**src/rtl/trace_pkg.sv**
```systemverilog
// trace_pkg: shared state encodings for the trace flush controller.
package trace_pkg;
    typedef enum logic [1:0] {FREE, FULL, DRAINING} bank_state_e;
    typedef enum logic [1:0] {IDLE, ISSUE, WAIT_DONE} drain_state_e;
endpackage

```
**src/rtl/trace_drain_fsm.sv**
```systemverilog
// trace_drain_fsm: issues one engine command per sealed bank and waits for its completion.
module trace_drain_fsm
    import trace_pkg::*;
(
    input  logic clk,
    input  logic reset,
    input  logic bank_full,
    input  logic eng_start_ready,
    input  logic eng_done_valid,
    output logic eng_start_valid,
    output logic eng_done_ready,
    output logic launch,
    output logic done
);
    drain_state_e state_q, state_d;
    logic start_valid_q, start_valid_d, done_ready_q, done_ready_d;

    assign launch = state_q == IDLE && bank_full;
    assign done = state_q == WAIT_DONE && eng_done_valid;
    assign eng_start_valid = start_valid_q;
    assign eng_done_ready = done_ready_q;

    always_comb begin
        state_d = state_q;
        if (launch)
            state_d = ISSUE;
        else if (state_q == ISSUE && eng_start_ready)
            state_d = WAIT_DONE;
        else if (done)
            state_d = IDLE;
        start_valid_d = state_d == ISSUE;
        done_ready_d = state_d == WAIT_DONE;
    end

    always_ff @(posedge clk or posedge reset) begin
        if (reset) begin
            state_q <= IDLE;
            start_valid_q <= 1'b0;
            done_ready_q <= 1'b0;
        end else begin
            state_q <= state_d;
            start_valid_q <= start_valid_d;
            done_ready_q <= done_ready_d;
        end
    end
endmodule

```
**src/rtl/trace_flush_controller.sv**
```systemverilog
// trace_flush_controller: double-buffers a trace stream into two banks and hands
// sealed banks to a burst-write engine that copies them into a circular AXI region.
module trace_flush_controller
    import trace_pkg::*;
#(
    parameter int BufferAddrWidth = 8,
    parameter int DataWidth = 32,
    parameter int AXIAddrWidth = 32,
    parameter int RegionWords = 1024
) (
    input  logic                       clk,
    input  logic                       reset,
    input  logic                       trace_valid,
    output logic                       trace_ready,
    input  logic [DataWidth-1:0]       trace_data,
    input  logic                       flush,
    input  logic [AXIAddrWidth-1:0]    axi_base,
    output logic                       buf_ce,
    output logic                       buf_we,
    output logic [BufferAddrWidth-1:0] buf_addr,
    output logic [DataWidth-1:0]       buf_wdata,
    output logic                       eng_start_valid,
    input  logic                       eng_start_ready,
    output logic [BufferAddrWidth-1:0] eng_data_ptr,
    output logic [BufferAddrWidth-1:0] eng_data_size,
    output logic [AXIAddrWidth-1:0]    eng_axi_offset,
    input  logic                       eng_done_valid,
    output logic                       eng_done_ready,
    output logic [15:0]                flush_count
);
    localparam int CntW = BufferAddrWidth - 1;
    localparam int BankWords = 2 ** CntW;
    localparam int WordW = $clog2(RegionWords) + 2;
    localparam int WordBytes = DataWidth / 8;

    bank_state_e bank_q [2], bank_d [2];
    logic [BufferAddrWidth-1:0] size_q [2], size_d [2];
    logic fill_bank_q, fill_bank_d, drain_bank_q, drain_bank_d;
    logic [CntW-1:0] fill_count_q, fill_count_d;
    logic [WordW-1:0] wr_word_q, wr_word_d, burst_word_q, burst_word_d, eff_word;
    logic buf_we_q, buf_we_d;
    logic [BufferAddrWidth-1:0] buf_addr_q, buf_addr_d, ptr_q, ptr_d, dsize_q, dsize_d;
    logic [DataWidth-1:0] buf_wdata_q, buf_wdata_d;
    logic [AXIAddrWidth-1:0] offset_q, offset_d;
    logic [15:0] flush_count_q, flush_count_d;
    logic [BufferAddrWidth-1:0] count_next;
    logic hs, seal, bank_full, launch, done;

    assign trace_ready = !reset && bank_q[fill_bank_q] == FREE;
    assign hs = trace_valid && trace_ready;
    // A word arriving alongside flush is counted before the bank is sealed.
    assign count_next = {1'b0, fill_count_q} + BufferAddrWidth'(hs);
    assign seal = (hs && fill_count_q == CntW'(BankWords - 1)) || (flush && count_next != '0);
    assign bank_full = bank_q[drain_bank_q] == FULL;
    // A burst that would run past the region end restarts at the region base.
    assign eff_word = (wr_word_q + WordW'(size_q[drain_bank_q]) > WordW'(RegionWords)) ? '0 : wr_word_q;

    assign buf_ce = buf_we_q;
    assign buf_we = buf_we_q;
    assign buf_addr = buf_addr_q;
    assign buf_wdata = buf_wdata_q;
    assign eng_data_ptr = ptr_q;
    assign eng_data_size = dsize_q;
    assign eng_axi_offset = offset_q;
    assign flush_count = flush_count_q;

    trace_drain_fsm u_drain (
        .clk             (clk),
        .reset           (reset),
        .bank_full       (bank_full),
        .eng_start_ready (eng_start_ready),
        .eng_done_valid  (eng_done_valid),
        .eng_start_valid (eng_start_valid),
        .eng_done_ready  (eng_done_ready),
        .launch          (launch),
        .done            (done)
    );

    always_comb begin
        bank_d = bank_q;
        size_d = size_q;
        fill_count_d = seal ? '0 : count_next[CntW-1:0];
        fill_bank_d = fill_bank_q ^ seal;
        buf_we_d = hs;
        buf_addr_d = hs ? {fill_bank_q, fill_count_q} : buf_addr_q;
        buf_wdata_d = hs ? trace_data : buf_wdata_q;
        drain_bank_d = drain_bank_q ^ done;
        ptr_d = launch ? {drain_bank_q, CntW'(0)} : ptr_q;
        dsize_d = launch ? size_q[drain_bank_q] : dsize_q;
        burst_word_d = launch ? eff_word : burst_word_q;
        offset_d = launch ? axi_base + AXIAddrWidth'(eff_word) * AXIAddrWidth'(WordBytes) : offset_q;
        wr_word_d = done ? burst_word_q + WordW'(dsize_q) : wr_word_q;
        flush_count_d = flush_count_q + 16'(done);
        if (seal) begin
            bank_d[fill_bank_q] = FULL;
            size_d[fill_bank_q] = count_next;
        end
        if (launch)
            bank_d[drain_bank_q] = DRAINING;
        if (done)
            bank_d[drain_bank_q] = FREE;
    end

    always_ff @(posedge clk or posedge reset) begin
        if (reset) begin
            bank_q[0] <= FREE;
            bank_q[1] <= FREE;
            size_q[0] <= '0;
            size_q[1] <= '0;
            fill_bank_q <= 1'b0;
            fill_count_q <= '0;
            drain_bank_q <= 1'b0;
            wr_word_q <= '0;
            burst_word_q <= '0;
            buf_we_q <= 1'b0;
            buf_addr_q <= '0;
            buf_wdata_q <= '0;
            ptr_q <= '0;
            dsize_q <= '0;
            offset_q <= '0;
            flush_count_q <= '0;
        end else begin
            bank_q <= bank_d;
            size_q <= size_d;
            fill_bank_q <= fill_bank_d;
            fill_count_q <= fill_count_d;
            drain_bank_q <= drain_bank_d;
            wr_word_q <= wr_word_d;
            burst_word_q <= burst_word_d;
            buf_we_q <= buf_we_d;
            buf_addr_q <= buf_addr_d;
            buf_wdata_q <= buf_wdata_d;
            ptr_q <= ptr_d;
            dsize_q <= dsize_d;
            offset_q <= offset_d;
            flush_count_q <= flush_count_d;
        end
    end
endmodule
```
**config.mk**
```make
export PLATFORM = asap7
export DESIGN_NAME = trace_flush_controller
export DESIGN_NICKNAME = d
export VERILOG_FILES = /design/src/rtl/trace_pkg.sv /design/src/rtl/trace_drain_fsm.sv /design/src/rtl/trace_flush_controller.sv
export SDC_FILE = /design/constraint.sdc
export NUM_CORES = 1
export LEC_CHECK = 0
export BUFFER_PORTS_ARGS = -buffer_cell BUFx2_ASAP7_75t_R
export CELL_PAD_IN_SITES_DETAIL_PLACEMENT = 1
export CELL_PAD_IN_SITES_GLOBAL_PLACEMENT = 1
export CORE_AREA = 1 1 23 23.2
export CORNER = WC
export DETAILED_ROUTE_END_ITERATION = 16
export DIE_AREA = 0 0 24 24.2
export PLACE_DENSITY_LB_ADDON = 0.2
export SLEW_MARGIN = 20
export SYNTH_ARGS = -nofsm -noshare
export SYNTH_HDL_FRONTEND = slang
export SYNTH_SLANG_ARGS = --single-unit
```
**constraint.sdc**
```tcl
# times in ps, capacitances in fF
create_clock -name clk -period 1820 [get_ports clk]
set_clock_uncertainty 5 [all_clocks]
set_input_delay 364 -clock clk [delete_from_list [all_inputs] [get_ports clk]]
set_output_delay 364 -clock clk [all_outputs]
set_load 2 [all_outputs]
```
==> flow_summary.yaml, run 1 <==
clock_network:
  cts_root_buf: "BUFx8"
  cts_tree: "done"
  clock_path_buffers: 2
  cts_resized: 0
  cts_num_sinks: 155
  holdBufCountCts: 0
  cts_made_buffers: 17
  clock_latency_ps: 119
  clk_pin_slew_ps: 20
  cts_setup_buffers: 0
  ctsHtreeMaxLevel: 4
power_and_ir_drop:
  intPower_w: 0.000353
  p_leak_nw: 1640
  powerDensity_nw_per_um2: 3340
  p_comb_share_pct: 56.1
  power_frac_clock_pct: 16.6
  power_switching_share_pct: 38.2
  switchingPower_w: 0.000219
  ir_drop_v: 0.00136
  power_w: 0.000573
  power_frac_seq_pct: 27.3
worst_setup_path:
  cp_max_fo: 19
  path_common_cell: "AO21x1"
  worstPathArrival_ps: 1509
  cp_cell_sequence: "INVx2 -> AO21x1 -> XNOR2x2 -> OA31x2 -> AO221x1 -> AO21x1 -> AOI211x1 -> AO21x1 -> BUFx2 -> AND2x2 -> NAND2x1 -> FAx1 -> AND2x2 -> OA21x2 -> AOI21x1 -> AO21x1 -> AND2x2 -> OR4x1 -> OA211x2 -> OR4x1 -> OA211x2 -> NOR3x1 -> OA31x2"
  endpoint_kind: "register"
  required_ps: 1896
  cpMaxStageDelayCell: "DFFASRHQNx1"
  worst_path_largest_cell_delay_ps: 153
  worst-setup-path-type: "register to register"
  cp-start-kind: "register"
finish:
  fin_nets: 1408
  drive_gt1_share_pct: 37.2
  syn2layout_area_growth_pct: 19.9
  antenna_cells: 0
  nFillCells: 2794
  post-route-util_pct: 35.8
  finalNonFillerCells: 1507
timing:
  fmax_mhz: 698
  rsz0062_at_grt: "false"
  hold_viol: 0
  min_period_over_period_pct: 78.7
  setup_viol: 0
  finalMaxSlewViolations: 0
  fin_tns_setup_ps: 0
  period_minus_slack_ps: 1433
  slew_headroom_pct: 30.4
  tightest_slew_ps: 223
logic_synthesis:
  seq_area_frac_synth_pct: 41.1
  syn_inst: 1035
  syn_area_per_cell_um2: 0.138
  synth_top_area_share_pct: 41.1
  synth_top_area_cell: "DFFASRHQNx1"
  synth_area_leaders: "DFFASRHQNx1 (41%), OA21x2 (7.0%), AO21x1 (5.3%)"
  syn_area_um2: 143
  ys_seq_elements: 155
  async_flop_share_pct: 100
  synthDistinctLibCells: 48
  ys.flop_type: "DFFASRHQNx1"
  yosysWarnings: 1
floorplan:
  rows: 81
  dieWidth_um: 24
  die_area_um2: 581
  io_pins: 179
  start_util_pct: 29.8
  design.core.area_um2: 479
  die-height_um: 24.2
placement:
  hpwl_um: 2730
  io_buffer_count: 171
  place.gp.congestion: 0.564
  place_inst: 1472
drt:
  drt_first_pass_iters: 3
  wl_per_cell_um: 2.40
  vias: 10400
  drc: 0
  ant_nets: 0
  routed_wl_um: 3620
  vias_per_cell: 6.88
  drt_iter0_drc: 230
outcome:
  status: "finished clean"
grt:
  grt_pass1_vias: 9516
  grt_pass1_wl_um: 5480
  grt_use_total_pct: 7.61
  grt_start_max_net_pins: 76
  grt_overflow: 0
worst_hold_path:
  hold_path.class: "register to register"
flow_run:
  drv_cap: 0
==> cells in the final DEF (no fill, tap or decap), types with 7 or more instances in the layout <==
master,count
BUFx2,178
TIELOx1,7
OR3x1,45
NAND2x1,71
AOI211x1,14
BUFx16f,18
OAI21x1,22
AND4x1,13
TIEHIx1,155
AND5x1,9
OR2x2,15
MAJx2,21
AOI21x1,8
AO21x1,86
XOR2x2,14
INVx1,149
AND3x1,33
DFFASRHQNx1,155
AND2x2,51
XNOR2x2,43
OA21x2,98
NOR2x1,30
OA211x2,18
OR4x1,8
==> critical path, delay by kind of cell, from the launching register on <==
kind	cells	cell delay (ps)
AOI/OAI and AO/OA	12	619
and+or+nand+nor	7	330
buffers and inverters	2	154
DFF	1	153
xor gates and xnor gates	1	71
adders and majority gates	1	53
==> per-layer routing <==
metal	routed length, um	track usage (%)	share of wire (%)
M7	0	0	0
M6	0	0	0
M3	1690	14.3	47
M4	231	3.02	6.4
M2	1510	17.1	42
M5	185	3.09	5.1
==> synthesized netlist by cell type (3+ instances only) <==
master,n
AO32x1,6
AND4x1,13
FAx1,5
OA211x2,18
AND2x2,51
AND5x1,9
AND3x1,33
OR4x1,8
XNOR2x2,43
DFFASRHQNx1,155
AOI22x1,3
BUFx2,57
AO22x1,4
OR3x1,45
AOI211x1,14
NOR3x1,5
AO221x1,4
NAND2x1,71
INVx1,151
MAJx2,21
OAI21x1,22
AOI221x1,6
BUFx6f,4
NOR2x1,30
AOI21x1,8
XOR2x2,14
AO21x1,87
OR2x2,15
OA31x2,5
OR2x4,3
AO211x2,6
OA21x2,98
==> per-stage QoR <==
step,hold slack (ps),setup slack (ps),area (um^2)
floorplan,74.6,413,150
global placement,80.5,419,163
detailed placement,81.0,403,163
CTS,80.9,392,170
global route,85.2,337,171
finish,79.5,387,171
==> cell families (layout without fill, tap and decap cells) <==
| family | after synthesis | count (layout) | synth area share, % |
|---|---|---|---|
| and+or+nand+nor | 289 | 289 | 18.6 |
| adders and majority gates | 26 | 26 | 2.64 |
| DFF | 155 | 155 | 41.1 |
| AOI/OAI and AO/OA | 288 | 288 | 22.9 |
| buffers and inverters | 217 | 367 | 8.26 |
| xor gates and xnor gates | 58 | 58 | 6.51 |
| other | 2 | 162 | 0.0612 |
==> cell type report <==
cell class	count	area, um^2	area share [%]
Sequential cell	155	58.8	34.3
Clock inverter	10	1.39	0.808
Timing Repair Buffer	184	14.3	8.35
Inverter	152	6.75	3.94
Tap cell	162	4.72	2.76
Tie cell	162	7.09	4.13
Clock buffer	21	6.07	3.54
Multi-Input combinational cell	661	72.4	42.2
==> registers in the layout, indices dropped and copies added (netlist names) <==
name                     count
fill_bank_q                  1
buf_addr                     8
flush_count                 16
wr_word_q                   12
buf_wdata                   32
eng_axi_offset              32
burst_word_q                12
eng_data_size                8
eng_data_ptr                 1
drain_bank_q                 1
u_drain.eng_done_ready       1
bank_q                       4
u_drain.eng_start_valid      1
fill_count_q                 7
size_q                      16
buf_ce                       1
u_drain.state_q              2
==> power groups by stage <==
stage                     Clock (W)  Combinational (W)  Sequential, W
final                     0.0000953           0.000322       0.000157
after detailed placement          0           0.000322       0.000158
after global routing       0.000101           0.000340       0.000159
after global placement            0           0.000321       0.000158
after floorplan                   0           0.000273       0.000151
after CTS                 0.0000972           0.000323       0.000157
==> final timing paths <==
| kind | end | depth (start not counted) | slack [ps] | startpoint |
|---|---|---|---|---|
| setup / recovery | eng_axi_offset[28]$_DFFE_PP0P_ | 23 | 387 | drain_bank_q$_DFF_PP0_ |
| hold reg to reg | eng_data_ptr[7]$_DFFE_PP0P_ | 1 | 80 | eng_data_ptr[7]$_DFFE_PP0P_ |
| max in group asynchronous | wr_word_q[1]$_DFFE_PP0P_ | 5 | 1299 | reset |
| setup reg to reg | eng_axi_offset[28]$_DFFE_PP0P_ | 23 | 387 | drain_bank_q$_DFF_PP0_ |
| min in group asynchronous | buf_wdata[9]$_DFFE_PP0P_ | 2 | 270 | reset |
| hold / removal | eng_data_ptr[7]$_DFFE_PP0P_ | 1 | 80 | eng_data_ptr[7]$_DFFE_PP0P_ |
(Power assumes the default switching activity.)
==> inputs of run 2 (changes only) <==
ABC_AREA = 1   (was not set)
CORE_AREA = 1 1 22.9 23.1   (was 1 1 23 23.2)
DIE_AREA = 0 0 23.9 24.1   (was 0 0 24 24.2)
clock period = 1255 ps   (was 1820 ps; I/O delays follow)
==> run 2 against run 1 <==
Effect of this change:
- sequential cell count unchanged
- wire length decreased by 5.3%
- total power increased by 10%
- non-clock buffer count decreased by 5
- area after synthesis decreased by 0.95%
- via count decreased by 6.4%
- final cell count increased by 3.3%
- die area decreased by 0.83%
- clock power increased by 47%
- final area decreased by 0.33%
- critical path depth decreased by 1
- largest cell class unchanged
- highest routed layer unchanged
==> flow_summary.yaml, run 2 <==
outcome:
  status: "finished clean"
worst_setup_path:
  endpoint_kind: "register"
  critPathBufInv: 1
  cp_cell_sequence: "BUFx2 -> NOR2x1 -> OAI21x1 -> NAND2x1 -> NOR2x1 -> AOI21x1 -> OAI21x1 -> NAND2x2 -> NOR2x2 -> NAND2x1 -> XNOR2x2 -> NAND2x2 -> NOR2x1 -> NAND2x2 -> FAx1 -> NAND3x1 -> OAI21x1 -> NAND2x1 -> AOI21x1 -> OAI21x1 -> XOR2x2 -> AOI21x1"
  r2r_start: "drain_bank_q$_DFF_PP0_"
  reg2reg_to: "eng_axi_offset[30]$_DFFE_PP0P_"
  reg2reg_depth: 22
  worst-setup-path-type: "register to register"
  path_common_cell: "OAI21x1"
  crit_family: "simple AND/OR/NAND/NOR gates"
  r2r_slack_ps: 166
  required_ps: 1329
  cpMaxStageDelayCell: "DFFASRHQNx1"
  worstPathArrival_ps: 1163
  cp_max_fo: 17
  worst_path_largest_cell_delay_ps: 127
  cp-start-kind: "register"
timing:
  finalMaxSlewViolations: 0
  tightest_slew_ps: 227
  hold_viol: 0
  fin_tns_setup_ps: 0
  setup_viol: 0
  rsz0062_at_grt: "false"
  slew_headroom_pct: 29.2
  min_period_over_period_pct: 86.7
  fmax_mhz: 919
  period_minus_slack_ps: 1089
drt:
  drc: 0
  drt_first_pass_iters: 3
  routed_wl_um: 3430
  wl_per_cell_um: 2.20
  ant_nets: 0
  vias_per_cell: 6.23
  vias: 9699
  drt_iter0_drc: 189
floorplan:
  start_util_pct: 29.6
  dieWidth_um: 23.9
  design.core.area_um2: 478
  io_pins: 179
  die_area_um2: 576
  rows: 81
  die-height_um: 24.1
finish:
  fin_nets: 1457
  layout_common_cells: "INVx1 (201), BUFx2 (176), DFFASRHQNx1 (155), TIEHIx1 (155), AO21x1 (118)"
  antenna_cells: 0
  syn2layout_area_growth_pct: 20.6
  drive_gt1_share_pct: 25.8
  finalNonFillerCells: 1556
  layout_commonest_cell: "INVx1"
logic_synthesis:
  synth_xor_area_share_pct: 8.45
  synth_area_leaders: "DFFASRHQNx1 (41%), AO21x1 (7.3%), NOR2x1 (7.0%)"
  synth-adder-area-share_pct: 0.813
  yosysWarnings: 1
  syn_inst: 1069
  synth_top_area_cell: "DFFASRHQNx1"
  ys_seq_elements: 155
  async_flop_share_pct: 100
  synth_most_common_cell: "INVx1"
  synth-simple-area-share_pct: 22.2
  syn_area_um2: 142
  synth_comb_area_leader: "simple AND/OR/NAND/NOR gates"
  syn_area_per_cell_um2: 0.133
  synthDistinctLibCells: 42
  seq_area_frac_synth_pct: 41.5
  synth_compound_area_share_pct: 17.8
  ys.flop_type: "DFFASRHQNx1"
  synth_top_area_share_pct: 41.5
  synthTopCellsByCount: "INVx1 (205), DFFASRHQNx1 (155), AO21x1 (118)"
grt:
  grt_pass1_vias: 9489
  grt_start_max_net_pins: 77
  grt_pass1_wl_um: 5260
  grt_use_total_pct: 7.42
  grt_overflow: 0
placement:
  place.gp.congestion: 0.543
  hpwl_um: 2680
  place_inst: 1525
  io_buffer_count: 171
flow_run:
  drv_cap: 0
worst_hold_path:
  hold_path.class: "register to register"
  min-delay-start: "eng_axi_offset[17]$_DFFE_PP0P_"
  min_to: "eng_axi_offset[17]$_DFFE_PP0P_"
  whs_path_depth: 2
clock_network:
  cts_root_buf: "BUFx8"
  holdBufCountCts: 0
  cts_resized: 0
  cts_num_sinks: 155
  cts_made_buffers: 17
  cts_tree: "done"
  clock_path_buffers: 2
  clk_pin_slew_ps: 20
  cts_setup_buffers: 0
  ctsHtreeMaxLevel: 4
  clock_latency_ps: 123
power_and_ir_drop:
  power_w: 0.000633
  powerDensity_nw_per_um2: 3710
  p_leak_nw: 1720
  ir_drop_v: 0.00127
[run 2: worst max path at each step]
stage	start	to	slack, ps	cells after the start
floorplan	reset	bank_q[0]$_DFF_PP0_	257	1
global placement	drain_bank_q$_DFF_PP0_	eng_axi_offset[30]$_DFFE_PP0P_	181	22
detailed placement	drain_bank_q$_DFF_PP0_	eng_axi_offset[22]$_DFFE_PP0P_	166	22
CTS	drain_bank_q$_DFF_PP0_	eng_axi_offset[22]$_DFFE_PP0P_	163	22
global route	drain_bank_q$_DFF_PP0_	eng_axi_offset[22]$_DFFE_PP0P_	112	22
finish	drain_bank_q$_DFF_PP0_	eng_axi_offset[30]$_DFFE_PP0P_	166	22
[run 2: per-layer routing]
layer	part of all wire [%]	routed length (um)	up-vias	track usage, %
M7	0	0	-	0
M4	5.1	176	150	2.32
M6	0	0	0	0
M3	50	1720	334	15.2
M1	-	-	3783	-
M2	39	1350	5432	15.8
M5	5.3	183	0	3.04
[run 2: cell type report]
class / count / area, um^2
Tie cell: 162 / 7.09
Clock buffer: 20 / 5.86
Clock inverter: 11 / 2.25
Inverter: 206 / 9.20
Multi-Input combinational cell: 661 / 69.8
Sequential cell: 155 / 58.8
Tap cell: 162 / 4.72
Fill cell: 2837 / 307
Timing Repair Buffer: 179 / 13.2
[run 2: cells by family after synthesis]
kind of cell,after synthesis
xor gates and xnor gates,74
adders and majority gates,6
and+or+nand+nor,335
AOI/OAI and AO/OA,246
buffers and inverters,251
other,2
DFF,155
[run 2: worst min-delay path, stage by stage, from the launching register on]
cell and delay [ps]:
DFFASRHQNx1 82, AO21x1 28, OAI21x1 11
[run 2: power by group]
part | internal (W) | switching (W) | total, W
registers | 0.000156 | 0.0000243 | 0.000180
logic | 0.000130 | 0.000182 | 0.000313
clock network | 0.0000831 | 0.0000565 | 0.000140
total | 0.000369 | 0.000262 | 0.000633
[run 2: through the flow]
step           worst slack [ps]  instance area [um^2]  hold slack, ps  utilization [%]
2_1_floorplan               257                   149            84.0                -
3_5_place_dp                166                   163            96.4             34.0
4_1_cts                     163                   171            96.3             35.7
6_report                    166                   171            94.6             35.7
5_1_grt                     112                   171             100             35.7
3_3_place_gp                181                   163            95.7             34.0
